`config.mk`:
```
export PLATFORM = asap7
export DESIGN_NAME = fetch_queue_unit
export DESIGN_NICKNAME = d
export VERILOG_FILES = /design/src/rtl/fetch_queue_unit.sv
export SDC_FILE = /design/constraint.sdc
export NUM_CORES = 1
export LEC_CHECK = 0
export BUFFER_PORTS_ARGS = -buffer_cell BUFx2_ASAP7_75t_R
export CAP_MARGIN = 25
export CORE_MARGIN = 1
export CORE_UTILIZATION = 25
export CORNER = BC
export DETAILED_ROUTE_END_ITERATION = 16
export GPL_TIMING_DRIVEN = 0
export PLACE_DENSITY = 0.54
export RECOVER_POWER = 25
export SYNTH_ARGS = -nofsm -noshare
export SYNTH_HDL_FRONTEND = slang
export SYNTH_SLANG_ARGS = --single-unit
```
`constraint.sdc`:
```
# times in ps, capacitances in fF
create_clock -name clk -period 290 [get_ports clk]
set_input_delay 43.5 -clock clk [delete_from_list [all_inputs] [get_ports clk]]
set_output_delay 43.5 -clock clk [all_outputs]
set_load 2 [all_outputs]
```
`src/rtl/fetch_queue_unit.sv`:
```
// Instruction-fetch stage: a PC register prefetches into a small instruction queue
// that decode drains over valid/ready; a redirect flushes the queue and restarts fetch.
module fetch_queue_unit #(
    parameter int              XLEN     = 32,
    parameter logic [XLEN-1:0] RESET_PC = '0,
    parameter int              QDEPTH   = 4
) (
    input  logic                        clk,
    input  logic                        reset,
    input  logic                        fetch_en,
    output logic [XLEN-1:0]             imem_addr,
    input  logic [31:0]                 imem_data,
    input  logic                        redirect,
    input  logic [XLEN-1:0]             redirect_base,
    input  logic [XLEN-1:0]             redirect_offset,
    output logic                        out_valid,
    input  logic                        out_ready,
    output logic [31:0]                 out_instr,
    output logic [XLEN-1:0]             out_pc,
    output logic [$clog2(QDEPTH):0]     q_count
);

    localparam int PW = $clog2(QDEPTH);
    localparam int CW = PW + 1;

    logic [XLEN-1:0] fetch_pc;
    logic [XLEN-1:0] pc_mem    [QDEPTH];
    logic [31:0]     instr_mem [QDEPTH];
    logic [PW-1:0]   rd_ptr;
    logic [PW-1:0]   wr_ptr;
    logic [CW-1:0]   count;

    logic            push;
    logic            pop;
    logic [XLEN-1:0] target_sum;
    logic [XLEN-1:0] target;

    // Redirect targets are word aligned by clearing the two low address bits.
    assign target_sum = redirect_base + redirect_offset;
    assign target     = target_sum & ~XLEN'(3);

    assign out_valid = (count != '0);
    assign pop       = out_valid & out_ready & ~redirect;
    // A full queue still accepts a push when the head leaves in the same cycle.
    assign push      = fetch_en & ~redirect & ((count < CW'(QDEPTH)) | pop);

    assign imem_addr = fetch_pc;
    assign q_count   = count;
    assign out_instr = out_valid ? instr_mem[rd_ptr] : '0;
    assign out_pc    = out_valid ? pc_mem[rd_ptr]    : '0;

    // NOTE: sequential state uses non-blocking assignments so every register
    // samples the pre-edge values, independent of statement order.
    always_ff @(posedge clk) begin
        if (!reset) begin
            fetch_pc <= RESET_PC;
            rd_ptr   <= '0;
            wr_ptr   <= '0;
            count    <= '0;
        end else if (redirect) begin
            fetch_pc <= target;
            rd_ptr   <= '0;
            wr_ptr   <= '0;
            count    <= '0;
        end else begin
            if (push) begin
                wr_ptr   <= wr_ptr + PW'(1);
                fetch_pc <= fetch_pc + XLEN'(4);
            end
            if (pop)
                rd_ptr <= rd_ptr + PW'(1);
            case ({push, pop})
                2'b10:   count <= count + CW'(1);
                2'b01:   count <= count - CW'(1);
                default: count <= count;
            endcase
        end
    end

    // NOTE: queue storage is deliberately not reset; an entry is only read
    // after it has been written, and leaving it out keeps it a plain RAM.
    always_ff @(posedge clk) begin
        if (reset && push) begin
            pc_mem[wr_ptr]    <= fetch_pc;
            instr_mem[wr_ptr] <= imem_data;
        end
    end

endmodule

```
`asap7_excerpts/config.mk`:
```
# From asap7/config.mk (excerpt)
# The design's config.mk overrides what is set with ?=.
export DONT_USE_CELLS          = *x1p*_ASAP7* *xp*_ASAP7*
export DONT_USE_CELLS          += SDF* ICG*
export IO_PLACER_H             ?= M4
export IO_PLACER_V             ?= M5
export MIN_ROUTING_LAYER       ?= M2
export MIN_CLK_ROUTING_LAYER   ?= M4
export MAX_ROUTING_LAYER       ?= M7
```
`asap7_excerpts/tech.lef`:
```
# From asap7/lef/asap7_tech_1x_201209.lef (excerpt)
LAYER M1
  TYPE ROUTING ;
  DIRECTION VERTICAL ;
  PITCH 0.036 ;
  WIDTH 0.018 ;
END M1
LAYER M2
  TYPE ROUTING ;
  DIRECTION HORIZONTAL ;
  WIDTH 0.018 ;
  PITCH 0.045 0.036 ;
END M2
LAYER M3
  TYPE ROUTING ;
  DIRECTION VERTICAL ;
  PITCH 0.036 ;
  WIDTH 0.018 ;
END M3
LAYER M4
  TYPE ROUTING ;
  DIRECTION HORIZONTAL ;
  PITCH 0.048 ;
  WIDTH 0.024 ;
END M4
LAYER M5
  TYPE ROUTING ;
  DIRECTION VERTICAL ;
  PITCH 0.048 ;
  WIDTH 0.024 ;
END M5
LAYER M6
  TYPE ROUTING ;
  DIRECTION HORIZONTAL ;
  PITCH 0.064 ;
  WIDTH 0.032 ;
END M6
LAYER M7
  TYPE ROUTING ;
  DIRECTION VERTICAL ;
  PITCH 0.064 ;
  WIDTH 0.032 ;
  TYPE ROUTING ;
  DIRECTION VERTICAL ;
END M7
# From asap7/lef/asap7sc7p5t_28_R_1x_220121a.lef (excerpt)
SITE asap7sc7p5t
  CLASS CORE ;
  SIZE 0.054 BY 0.270 ;
END asap7sc7p5t
```
`asap7_excerpts/setRC.tcl`:
```
# From asap7/setRC.tcl (excerpt)
# kohm/um and fF/um, for estimates until the routed wires are extracted.
set_layer_rc -layer M2 -resistance 4.62311E-02 -capacitance 1.84542E-01
set_layer_rc -layer M3 -resistance 3.63251E-02 -capacitance 1.53955E-01
set_layer_rc -layer M4 -resistance 2.03083E-02 -capacitance 1.89434E-01
set_layer_rc -layer M5 -resistance 1.93005E-02 -capacitance 1.71593E-01
set_layer_rc -layer M6 -resistance 1.18619E-02 -capacitance 1.76146E-01
set_layer_rc -layer M7 -resistance 1.25311E-02 -capacitance 1.47030E-01
set_wire_rc -signal -resistance 3.23151E-02 -capacitance 1.73323E-01
set_wire_rc -clock -resistance 5.13971E-02 -capacitance 1.44549E-01
```
`asap7_excerpts/cells.lib`:
```
/* Excerpt of the cell library that the flow read, with its values unchanged. Cells: for some kinds
   of gate, the type with the most instances after synthesis of run 1. Some cells of the worst setup
   path after synthesis of run 1 are included. Delay tables are given for some arcs of that path.
   Where several tables fit an arc's edges, the slowest sets its delay; tables that set no delay on
   this path are left out. Further tables are examples, with their first few index points only. All
   files have the units and conditions of the first. Everything else is left out. */
/* asap7/lib/NLDM/asap7sc7p5t_OA_RVT_FF_nldm_211120.lib.gz */
library (asap7sc7p5t_OA_RVT_FF_nldm_211120) {
  delay_model : table_lookup;
  capacitive_load_unit (1,ff);
  leakage_power_unit : "1pW";
  time_unit : "1ps";
  voltage_unit : "1V";
  nom_temperature : 0;
  nom_voltage : 0.77;
  operating_conditions (PVT_0P77V_0C) {
    process : 1;
    temperature : 0;
    voltage : 0.77;
  }
  cell (OA21x2_ASAP7_75t_R) {
    area : 0.10206;
    leakage_power () {
      value : 118.393;
    }
    pin (Y) {
      direction : output;
      function : "(A1 * B) + (A2 * B)";
    }
    pin (A1) {
      direction : input;
      capacitance : 0.618357;
    }
    pin (A2) {
      direction : input;
      capacitance : 0.64849;
    }
    pin (B) {
      direction : input;
      capacitance : 0.636321;
    }
  }
}
/* asap7/lib/NLDM/asap7sc7p5t_SIMPLE_RVT_FF_nldm_211120.lib.gz */
library (asap7sc7p5t_SIMPLE_RVT_FF_nldm_250407) {
  lu_table_template (delay_template_7x7) {
    variable_1 : input_net_transition;
    variable_2 : total_output_net_capacitance;
  }
  cell (NAND2x1_ASAP7_75t_R) {
    area : 0.08748;
    cell_leakage_power : 73.0228;
    leakage_power () {
      value : 73.0228;
    }
    pin (Y) {
      direction : output;
      function : "(!A) + (!B)";
      timing () {
        related_pin : "B";
        timing_sense : negative_unate;
        timing_type : combinational;
        cell_rise (delay_template_7x7) {
          index_1 ("5, 10, 20, 40, 80, 160, 320");
          index_2 ("0.72, 1.44, 2.88, 5.76, 11.52, 23.04, 46.08");
          values ( \
            "6.22961, 8.31209, 12.2772, 19.9626, 35.14, 65.3641, 125.764", \
            "7.80387, 9.91639, 13.8902, 21.6295, 36.8554, 67.1283, 127.512", \
            "10.0462, 12.84, 17.2648, 25.0184, 40.2995, 70.6058, 131.058", \
            "13.3297, 16.99, 22.7989, 31.8865, 47.2529, 77.6117, 138.115", \
            "18.2496, 23.0692, 30.6842, 42.7136, 61.0688, 91.7357, 152.261", \
            "25.8527, 32.0535, 42.1948, 58.0262, 82.2779, 119.461, 180.477", \
            "38.1517, 46.3585, 59.5284, 80.5217, 112.785, 161.697, 236.168" \
          );
        }
      }
    }
    pin (A) {
      direction : input;
      capacitance : 1.07898;
    }
    pin (B) {
      direction : input;
      capacitance : 1.08055;
    }
  }
  cell (XNOR2x1_ASAP7_75t_R) {
    area : 0.17496;
    pin (Y) {
      direction : output;
      function : "(A * B) + (!A * !B)";
      timing () {
        related_pin : "B";
        timing_sense : positive_unate;
        timing_type : combinational;
        when : "A";
        cell_fall (delay_template_7x7) {
          index_1 ("5, 10, 20, 40, 80, 160, 320");
          index_2 ("0.72, 1.44, 2.88, 5.76, 11.52, 23.04, 46.08");
          values ( \
            "12.7984, 14.541, 17.7088, 23.6464, 35.2547, 58.2376, 104.11", \
            "14.4769, 16.2106, 19.374, 25.3237, 36.9455, 59.9355, 105.808", \
            "17.4439, 19.1772, 22.3421, 28.3124, 39.9252, 62.9411, 108.824", \
            "21.6984, 23.4853, 26.6843, 32.6886, 44.311, 67.3414, 113.256", \
            "27.6138, 29.4802, 32.7527, 38.7506, 50.395, 73.4259, 119.31", \
            "35.854, 37.8868, 41.3263, 47.4095, 58.9865, 81.9792, 127.911", \
            "47.7367, 50.0179, 53.7534, 59.998, 71.5407, 94.4728, 140.307" \
          );
        }
      }
    }
    pin (A) {
      direction : input;
      capacitance : 1.68122;
    }
    pin (B) {
      direction : input;
      capacitance : 1.69924;
    }
  }
}
/* asap7/lib/NLDM/asap7sc7p5t_SEQ_RVT_FF_nldm_220123.lib */
library (asap7sc7p5t_SEQ_RVT_FF_nldm_220123) {
  power_lut_template (passive_power_template_7x1) {
    variable_1 : input_transition_time;
  }
  cell (DFFHQNx1_ASAP7_75t_R) {
    area : 0.2916;
    leakage_power () {
      value : 150.698;
    }
    pin (QN) {
      direction : output;
      function : "IQN";
    }
    pin (CLK) {
      direction : input;
      capacitance : 0.52201;
      internal_power () {
        when : "(!D * !QN)";
        fall_power (passive_power_template_7x1) {
          index_1 ("5, 10, 20");
          values ( \
            "0.729938, 0.724046, 0.718802" \
          );
        }
      }
    }
    pin (D) {
      direction : input;
      capacitance : 0.62135;
    }
    ff (IQN,IQNN) {
      clocked_on : "CLK";
      next_state : "!D";
    }
  }
}
```
# Use of the excerpt's cells after synthesis of run 1
# synth_cells_by_type
cell_type	count	total_area_um2
DFFHQNx1	287	83.689
NAND2x1	263	23.007
OA21x2	216	22.045
XNOR2x1	2	0.350
types not in the excerpt (34)	1080	100.354
all cells	1848	229.445

# Slew, load and delay along the worst setup path after synthesis of run 1
# No wires, ideal clock.
# synth_path_start
path_kind	flip-flop to flip-flop
launch_clock_arrival_ps	0.0
# synth_path_arcs
cell_type	arc	edges	input_slew_ps	load_cap_fF	arc_delay_ps
DFFHQNx1	CLK -> QN	rise -> fall	0.0	1.33	33.7
BUFx6f	A -> Y	fall -> fall	16.7	5.17	16.7
OR4x1	A -> Y	fall -> fall	8.0	3.54	31.7
OR5x1	D -> Y	fall -> fall	24.1	2.89	42.5
OR3x1	B -> Y	fall -> fall	22.8	2.98	30.1
OR3x2	B -> Y	fall -> fall	19.5	4.32	32.4
OR4x1	D -> Y	fall -> fall	17.6	1.70	31.1
XNOR2x1	B -> Y	fall -> fall	15.2	1.08	16.9
NAND2x1	B -> Y	fall -> rise	13.0	0.44	7.6
OA211x2	B -> Y	rise -> rise	10.0	0.62	19.4
# synth_capture
arrival_time_ps	262.1
required_ps	274.8
setup_slack_ps	12.7

==> impl_results.md, run 1 <==
* Max Clock Skew at 7.92 ps
* P&R area growth vs syn at 16.5%
* Multi-input gate area at 128 µm²
* ANT nets after route at 0
* Hold Path Origin: imem_data[18]
* Cell taking the most area after synthesis: DFFHQNx1
* Post-DR wirelength/cell at 2.62 µm
* Hold Path Sink: instr_mem[1][18]
* Cells along the critical path: BUFx6f -> BUFx12f -> BUFx4f -> NAND2x1 -> OA211x2 -> OA21x2 -> BUFx2
* Share of the synthesized area in the top cell type at 36.5%
* Final core utilization at 29.5%
* Number of global-route vias before repair at 15,800
* Peak supply drop at 5140 µV
* Slew Limit Fails at 0
* Pre-antenna DRT Iters at 4
* Clk slew on worst S/H paths at 15 ps
* Ys Warns at 1
* Die ar. at 0.00104 mm²
* Vias at 17,200
* Sequential area share after synthesis at 36.5%
* Placement Cell Area at 252 µm²
* Top post-synthesis cells by area: DFFHQNx1, NAND2x1, OA21x2
* Port buffer count at 192
* Hold WC Path Type: input pin to flip-flop
* Inserted Clock Buffers at 18
* Core Footprint at 906 µm²
* Skew-Pair Late Insertion Delay at 70 ps
* Ys async rst share at 0%
* Flip-flop and latch area at 83.7 µm²
* Initial Utilization at 25.3%
* Largest net degree at the start of global routing at 24
* CP Capture Type: primary output
* R2R depth at 9
* DR vias/cell at 7.12
* Share of layout cells above drive strength 1 at 48.6%
* Worst path arrival time at 237 ps
* Period utilisation layout at 96.9%
* H-Tree Depth at 1
* Hold Path Cell Cnt at 3
* Slew margin rel. at 80.4%
* First-pass GRT wire length at 9120 µm
* M2 Wirelength at 2590 µm
* Sink Count at 287
* Die Height at 32.3 µm
* Routed WL at 6320 µm
* Design area at 267 µm²
* Distinct cell type count after synthesis at 38
* # rows at 111
* DP Worst Slack at -8.91 ps
* Total Nets Final at 2,224
* Crit path launch type: flip-flop
* Fin cells at 2,413
* FMAX at 3.56 GHz
* Leak at 191 nW
* Synth top cells by count: DFFHQNx1, NAND2x1, OA21x2
* Synthesized netlist cell count at 1,848
* M4 wire length at 506 µm
* Filler cells at 4,189
* Gr ovfl total at 0
* Setup violations, final at 0
* PD cells at 16,800 mW/mm²
* Synthesized area at 229 µm²
* Setup tns final at 0 ps
* Post-synth top flop: DFFHQNx1
* Reg-to-reg slack, setup at 12 ps
* Worst-Margin Slew at 62.6 ps
* WL M3 at 3070 µm
* CTS tree: done
* Max-cap violations at 0
* Flops & latches, synth at 287
* DRC at 0
* Fin crit period at 281 ps
* Hold Vio Cnt, Final at 0
* Dpl cells at 2,321
* Status: finished clean
* RSZ-0062 raised after global routing: true
* Total global-route track usage at 6.99%
* I/O pin total at 201
* Die extent in x at 32.3 µm
* WS Path Type: flip-flop to primary output
* Critical path peak fanout at 10
* Final worst setup slack at 9.08 ps
* Slowest-stage cell, CP: DFFHQNx1
* Syn_area_per_cell at 0.124 µm²
* Initial drt markers at 297
* Max incr delay on CP at 39 ps
* Reg2reg end: imem_addr[30]
* Post-DP HPWL at 4690 µm
* Reg-to-reg startpoint: imem_addr[2]
* Root Buffer: BUFx8
* Most frequent cell after synthesis: DFFHQNx1
* GP Congestion at 0.579
* Clock buffer depth at 3
* N_diodes at 0
* Data required, critical path at 247 ps
==> worst max path at each step <==
stage,end,slack [ps],cells past startpoint
detailed placement,imem_addr[30],-9,8
global route,out_instr[20],-1,7
CTS,out_pc[2],0.1,6
finish,out_instr[20],9,7
global placement,imem_addr[30],-8,8
floorplan,imem_addr[30],13,9
==> where the power goes <==
part	switching, mW	internal [mW]
combinational	0.476	0.692
sequential	0.174	1.86
clock	0.591	0.692
total	1.24	3.25
==> sequential cells by signal, summed over array words and instances, names as in the netlist, named ones only <==
register	flops
wr_ptr	2
pc_mem	120
imem_addr	30
instr_mem	128
rd_ptr	2
q_count	3
==> critical path: cells and delay by family, from the launching register on <==
family / cells / cell delay (ps)
buffers and inverters: 4 / 72
AOI/OAI and AO/OA: 2 / 44
and+or+nand+nor: 1 / 7
DFF: 1 / 39
==> repair_timing <==
action	in CTS	in global routing
setup buffers	5	4
hold endpoints to repair	90	0
cloned	1	5
resized for setup	70	39
hold buffers	45	0
endpoints found under the setup margin	64	62
pin swaps	3	4
==> cell usage in the layout (no fill, tap or decap), types with 6 or more instances in the layout <==
| cell type | instances |
|---|---|
| BUFx4f | 11 |
| DFFHQNx1 | 283 |
| NOR2x1 | 75 |
| XOR2x2 | 48 |
| AND4x1 | 10 |
| BUFx3 | 25 |
| OAI21x1 | 10 |
| BUFx16f | 15 |
| AND2x2 | 132 |
| AOI21x1 | 6 |
| AO221x1 | 15 |
| AOI211x1 | 6 |
| INVx1 | 165 |
| OA211x2 | 140 |
| NAND2x1 | 263 |
| OA21x2 | 216 |
| OR3x1 | 23 |
| BUFx12f | 7 |
| BUFx2 | 331 |
| OR2x2 | 15 |
| OR4x1 | 15 |
| AND3x1 | 22 |
| BUFx6f | 16 |
| XNOR2x2 | 33 |
| AO21x1 | 183 |
| MAJx2 | 22 |
==> metrics by stage <==
stage,total power [mW],hold WS (ps)
2_1_floorplan,3.02,43.6
6_report,4.49,4.38
5_1_grt,4.61,0.170
3_3_place_gp,3.23,44.6
4_1_cts,4.50,0.220
3_5_place_dp,3.23,44.5
==> final cells by class <==
class / instances / share of cell area, %
multi-input combinational: 1260 / 48.0
clock buffer: 28 / 2.64
buffer: 134 / 4.70
inverter: 166 / 2.72
timing repair buffer: 252 / 7.06
tap: 278 / 3.03
sequential: 287 / 31.3
clock inverter: 4 / 0.431
tie: 4 / 0.0655
==> routing by layer <==
| metal | up-vias | global-route usage, % | part of all wire, % |
|---|---|---|---|
| M7 | - | 0 | 0 |
| M6 | 0 | 0 | 0 |
| M5 | 2 | 1.11 | 2.4 |
| M4 | 119 | 1.96 | 8.0 |
| M3 | 772 | 14.7 | 49 |
| M2 | 9565 | 16.1 | 41 |
| M1 | 6721 | - | - |
==> cell families (layout without fill, tap and decap cells) <==
logic type | count (synthesis) | count (layout) | synth area share, %
AOI/OAI and AO/OA | 592 | 592 | 27.1
buffers and inverters | 300 | 584 | 7.58
and+or+nand+nor | 563 | 563 | 21.7
adders and majority gates | 22 | 22 | 1.26
xor gates and xnor gates | 83 | 83 | 5.81
DFF | 287 | 287 | 36.5
other | 1 | 4 | 0.0191
Power figures use the tool's default switching activity.
==> inputs of run 2 (changes only) <==
--- a/config.mk
+++ b/config.mk
@@ -5,6 +5,7 @@
 export SDC_FILE = /design/constraint.sdc
 export NUM_CORES = 1
 export LEC_CHECK = 0
+export ABC_AREA = 1
 export BUFFER_PORTS_ARGS = -buffer_cell BUFx2_ASAP7_75t_R
 export CAP_MARGIN = 25
 export CORE_MARGIN = 1
==> run 2 against run 1 <==
Against the previous run: sequential share of layout area fell by 0.44 points; largest power group unchanged; power down 1.3%; critical path type unchanged; design area grew 1.4%; largest cell class unchanged; setup slack worse by 2.1 ps; register-to-register slack better by 35 ps; critical endpoint is now out_pc[16]; synthesized cell count up 2.7%.
==> impl_results.md, run 2 <==
* Hold Vio Cnt, Final at 0
* Worst-Margin Slew at 70.7 ps
* Clock buffer depth at 3
* Largest net degree at the start of global routing at 25
* Setup violations, final at 0
* Slew Limit Fails at 0
* Design area at 271 µm²
* Data required, critical path at 247 ps
* Gr ovfl total at 0
* CP Capture Type: primary output
* Commonest cells after routing, fill and taps aside: NAND2x1, AO21x1, DFFHQNx1
* Hold WC Path Type: input pin to flip-flop
* Post-synth top flop: DFFHQNx1
* Post-DP HPWL at 4950 µm
* Max-cap violations at 0
* Initial Utilization at 25.4%
* Status: finished clean
* Syn_area_per_cell at 0.125 µm²
* Dpl cells at 2,378
* DRC at 0
* P&R area growth vs syn at 13.8%
* Biggest register: instr_mem
* Vias at 17,500
* Slew margin rel. at 77.9%
* PD cells at 16,300 mW/mm²
* Die ar. at 0.00108 mm²
* Most frequent cell after synthesis: NAND2x1
* Filler cells at 4,278
* Period utilisation layout at 97.6%
* Distinct cell type count after synthesis at 38
* Ys async rst share at 0%
* Max Clock Skew at 7.63 ps
* Peak supply drop at 5440 µV
* First-pass GRT wire length at 9460 µm
* Top post-synthesis cells by area: DFFHQNx1, NAND2x1, OA21x2
* Root Buffer: BUFx8
* Setup tns final at 0 ps
* Leak at 172 nW
* Critical path peak fanout at 10
* # rows at 113
* Commonest non-fill, non-tap cell in the layout: NAND2x1
* Synth top cells by count: NAND2x1, AO21x1, DFFHQNx1
* DR vias/cell at 7.17
* CP Launch Point: q_count[2]
* Ys Warns at 1
* Pre-antenna DRT Iters at 4
* Total Nets Final at 2,248
* ANT nets after route at 0
* Placement Cell Area at 261 µm²
* Reg-to-reg startpoint: q_count[2]
* Sink Count at 287
* Synthesized netlist cell count at 1,898
* Max reg flops at 128
* I/O pin total at 201
* Share of layout cells above drive strength 1 at 35.4%
* Die Height at 32.9 µm
* Sequential area share after synthesis at 35.2%
* Number of global-route vias before repair at 16,400
* GP Congestion at 0.567
* Routed WL at 6370 µm
* RSZ-0062 raised after global routing: true
* Port buffer count at 194
* FMAX at 3.53 GHz
* Share of the synthesized area in the top cell type at 35.2%
* Clk slew on worst S/H paths at 17 ps
* Fin crit period at 283 ps
* Initial drt markers at 136
* Inserted Clock Buffers at 17
* H-Tree Depth at 1
* Post-DR wirelength/cell at 2.61 µm
* Synthesized area at 238 µm²
* Worst path arrival time at 240 ps
* Postcts setup bufs at 0
* Core Footprint at 939 µm²
* Die extent in x at 32.9 µm
* Cell taking the most area after synthesis: DFFHQNx1
* Skew-Pair Late Insertion Delay at 68 ps
* Hold Path Origin: reset
* Flops & latches, synth at 287
* N_diodes at 0
* Crit path launch type: flip-flop
* WS Path Type: flip-flop to primary output
* Total global-route track usage at 6.96%
* CTS tree: done
* Fin cells at 2,440
==> run 2: changes by cell type in the layout (fill, tap and decap cells not counted), moves of 55 or more <==
cell,before,now
AOI21x1,6,154
OA211x2,140,3
AO21x1,183,307
AND2x2,132,23
NAND2x1,263,347
INVx1,165,84
OA21x2,216,275
OAI21x1,10,65
==> run 2: timing repair <==
item / CTS / global route
hold endpoints to repair: 134 / 0
pin swaps: 0 / 1
endpoints found under the setup margin: 63 / 61
hold buffers: 33 / 0
gates resized for setup: 34 / 31
==> run 2: power by group <==
part           switching (mW)  total, mW  internal [mW]
logic                   0.543       1.17          0.624
registers               0.176       2.06           1.88
clock network           0.561       1.20          0.639
==> run 2: stage by stage <==
step	worst slack (ps)	util (%)	total power, mW	hold slack, ps
global placement	39.1	27.8	3.26	44.1
CTS	-0.318	28.8	4.46	3.41
floorplan	85.7	-	3.07	43.2
detailed placement	38.3	27.8	3.27	44.0
global route	-1.55	28.9	4.55	3.82
finish	6.97	28.9	4.43	5.81
==> run 2: layout make-up <==
type | count | area (µm²) | area share (%)
multi-input combinational | 1398 | 140 | 51.6
clock inverter | 4 | 0.729 | 0.269
clock buffer | 25 | 6.49 | 2.39
tie | 4 | 0.175 | 0.0646
buffer | 119 | 10.9 | 4.01
inverter | 93 | 4.30 | 1.59
timing repair buffer | 227 | 16.5 | 6.11
sequential | 287 | 83.7 | 30.9
tap | 283 | 8.25 | 3.05
==> run 2: worst max-delay path, stage by stage, from the launching register on <==
cell	delay, ps
DFFHQNx2	51
AND3x1	20
BUFx3	21
BUFx6f	26
AOI21x1	18
BUFx2	19
==> run 2: kinds of logic (layout without fill, tap and decap cells) <==
logic type | Yosys count | after routing | share of synthesized area (%)
fa+ha+maj | 1 | 1 | 0.0551
compound gates | 809 | 809 | 34.3
xor+xnor | 60 | 60 | 4.07
buf+inv | 212 | 468 | 5.97
flops | 287 | 287 | 35.2
simple gates | 528 | 528 | 20.4
other cells | 1 | 4 | 0.0184
==> run 2: worst paths after layout <==
| kind | end | slack, ps | cells past startpoint |
|---|---|---|---|
| worst max-delay path | out_pc[16] | 7 | 5 |
| worst min-delay path | imem_addr[25] | 6 | 4 |
| worst max register to register | instr_mem[1][21] | 46 | 6 |
| worst min register to register | flip-flop | 44 | 2 |
==> run 2: layer usage <==
| layer | track usage, % | share of wire (%) | routed length (µm) | up-vias |
|---|---|---|---|---|
| M1 | - | - | - | 6860 |
| M2 | 16.6 | 41 | 2630 | 9712 |
| M3 | 14.3 | 48 | 3080 | 806 |
| M4 | 1.86 | 8.2 | 522 | 123 |
| M5 | 1.05 | 2.4 | 150 | 0 |
| M6 | 0 | 0 | 0 | 0 |
| M7 | 0 | 0 | 0 | - |
==> inputs of run 3 (changes only) <==
--- a/config.mk
+++ b/config.mk
@@ -9,11 +9,12 @@
 export BUFFER_PORTS_ARGS = -buffer_cell BUFx2_ASAP7_75t_R
 export CAP_MARGIN = 25
 export CORE_MARGIN = 1
-export CORE_UTILIZATION = 25
+export CORE_UTILIZATION = 48
 export CORNER = BC
+export CTS_BUF_LIST = BUFx4_ASAP7_75t_R
 export DETAILED_ROUTE_END_ITERATION = 16
 export GPL_TIMING_DRIVEN = 0
-export PLACE_DENSITY = 0.54
+export PLACE_DENSITY = 0.8
 export RECOVER_POWER = 25
 export SYNTH_ARGS = -nofsm -noshare
 export SYNTH_HDL_FRONTEND = slang
==> run 3 against run 2 <==
Against the previous run: power decreased by 2.3%; sequential share of layout area is 0.065 points higher; setup slack worse by 0.81 ps; fmax shrank 0.29%; clock power down 9%; core utilization is 26 points higher; hold slack got worse by 1.3 ps; via count increased by 2.0%; first-iteration DRC count rose by 100%; clock-buffer cell count rose by 43; flip-flop and latch count did not move; routed wire length is 14% lower.
==> impl_results.md, run 3 (synthesis gave the netlist of run 2 again) <==
* Number of global-route vias before repair at 16,900
* Clock buffer depth at 3
* Final worst setup slack at 6.16 ps
* Clk slew on worst S/H paths at 13 ps
* First-pass GRT wire length at 8580 µm
* Post-DR wirelength/cell at 2.28 µm
* Worst path most repeated cell: AO21x1
* Hold Path Cell Cnt at 3
* Peak supply drop at 4100 µV
* Status: finished clean
* Slew margin rel. at 79.6%
* M2 Wirelength at 1940 µm
* Fin crit period at 284 ps
* Commonest cells after routing, fill and taps aside: NAND2x1, BUFx2, AO21x1
* Commonest non-fill, non-tap cell in the layout: NAND2x1
* Placement Cell Area at 257 µm²
* Period utilisation layout at 97.9%
* Reg2reg end: imem_addr[13]
* PD cells at 16,000 mW/mm²
* FMAX at 3.52 GHz
* Largest net degree at the start of global routing at 13
* ANT nets after route at 0
* Reg-to-reg startpoint: imem_addr[2]
* Hold slack at 4.51 ps
* DRC at 0
* Core Footprint at 491 µm²
* WS Path Type: flip-flop to primary output
* Reg-to-reg slack, setup at 50 ps
* M4 wire length at 585 µm
* Biggest register: instr_mem
* Vias at 17,800
* Leak at 172 nW
* N_diodes at 0
* DP Worst Slack at 44.2 ps
* Sink Count at 287
* Max reg flops at 128
* Gr ovfl total at 0
* Slowest-stage cell, CP: DFFHQNx1
* Die ar. at 589 µm²
* Routed WL at 5490 µm
* CTS tree: done
* Setup tns final at 0 ps
* Crit path launch type: flip-flop
* Design area at 270 µm²
* Max Clock Skew at 5.09 ps
* Power Total at 4.33 mW
* Hold WC Path Type: input pin to flip-flop
* Initial drt markers at 272
* Total Nets Final at 2,321
* Max-cap violations at 0
* Die extent in x at 24.3 µm
* Hold Path Origin: imem_data[25]
* Data required, critical path at 247 ps
* GP Congestion at 0.580
* Fin cells at 2,408
* Slew Limit Fails at 0
* Worst path arrival time at 240 ps
* P&R area growth vs syn at 13.6%
* Setup violations, final at 0
* Port buffer count at 194
* Total global-route track usage at 11.2%
* Initial Utilization at 48.5%
* Pre-antenna DRT Iters at 4
* I/O pin total at 201
* Max incr delay on CP at 41 ps
* Share of layout cells above drive strength 1 at 38.1%
* R2R depth at 9
* Hold Vio Cnt, Final at 0
* Worst-Margin Slew at 65.3 ps
* Dpl cells at 2,259
* Postcts setup bufs at 0
* WL M3 at 2780 µm
* H-Tree Depth at 2
* Skew-Pair Late Insertion Delay at 73 ps
* Die Height at 24.3 µm
* Cells along the critical path: BUFx6f -> INVx4 -> BUFx3 -> AO21x1 -> AO21x1 -> AOI21x1 -> BUFx2
* Hold Path Sink: instr_mem[3][25]
* Final core utilization at 55.0%
* Inserted Clock Buffers at 49
* # rows at 82
* Root Buffer: BUFx4
* CP Capture Type: primary output
* Critical path peak fanout at 10
* Post-DP HPWL at 4190 µm
* Filler cells at 2,468
* DR vias/cell at 7.41
==> run 3: how the worst max path moves through the flow <==
stage | to | slack [ps] | cells past startpoint | from
2_1_floorplan | pc_mem[2][27] | 86 | 8 | redirect
3_3_place_gp | out_pc[16] | 48 | 7 | flip-flop
3_5_place_dp | out_pc[16] | 44 | 7 | flip-flop
4_1_cts | out_pc[27] | -0.7 | 5 | q_count[2]
5_1_grt | out_instr[30] | -0.01 | 7 | flip-flop
6_report | out_pc[8] | 6 | 7 | flip-flop
==> run 3: cell type report <==
type	instances	area, µm²	share of cell area (%)
flip-flops and latches	287	83.7	31.0
plain buffers	119	10.6	3.92
multi-input cells	1398	140	51.7
inverters	93	4.33	1.60
repair buffers	268	19.5	7.23
tie cells	4	0.175	0.0647
clock inverters	7	0.408	0.151
well taps	164	4.78	1.77
clock buffers	68	6.94	2.57
==> run 3: power breakdown <==
group	total (mW)	switching, mW	leakage (nW)	internal (mW)
registers	2.06	0.178	40.2	1.89
logic	1.17	0.538	127	0.633
clock network	1.09	0.533	5.40	0.559
==> run 3: worst max-delay path, delay by kind of cell, from the launching register on <==
family,cells,cell delay (ps)
buffers and inverters,4,70
flip-flops,1,41
AO/OA/AOI/OAI,3,46
==> run 3: repair_timing <==
action	CTS	global route
cloned	0	0
resized for setup	29	26
hold buffers	66	8
hold endpoints to repair	134	30
setup endpoints to repair	62	61
==> run 3: routing by layer <==
metal | vias up | GRT usage (%)
M1 | 7018 | -
M2 | 9585 | 24.5
M3 | 1061 | 24.3
M4 | 180 | 2.70
M5 | 2 | 2.58
M6 | 0 | 0
M7 | - | 0
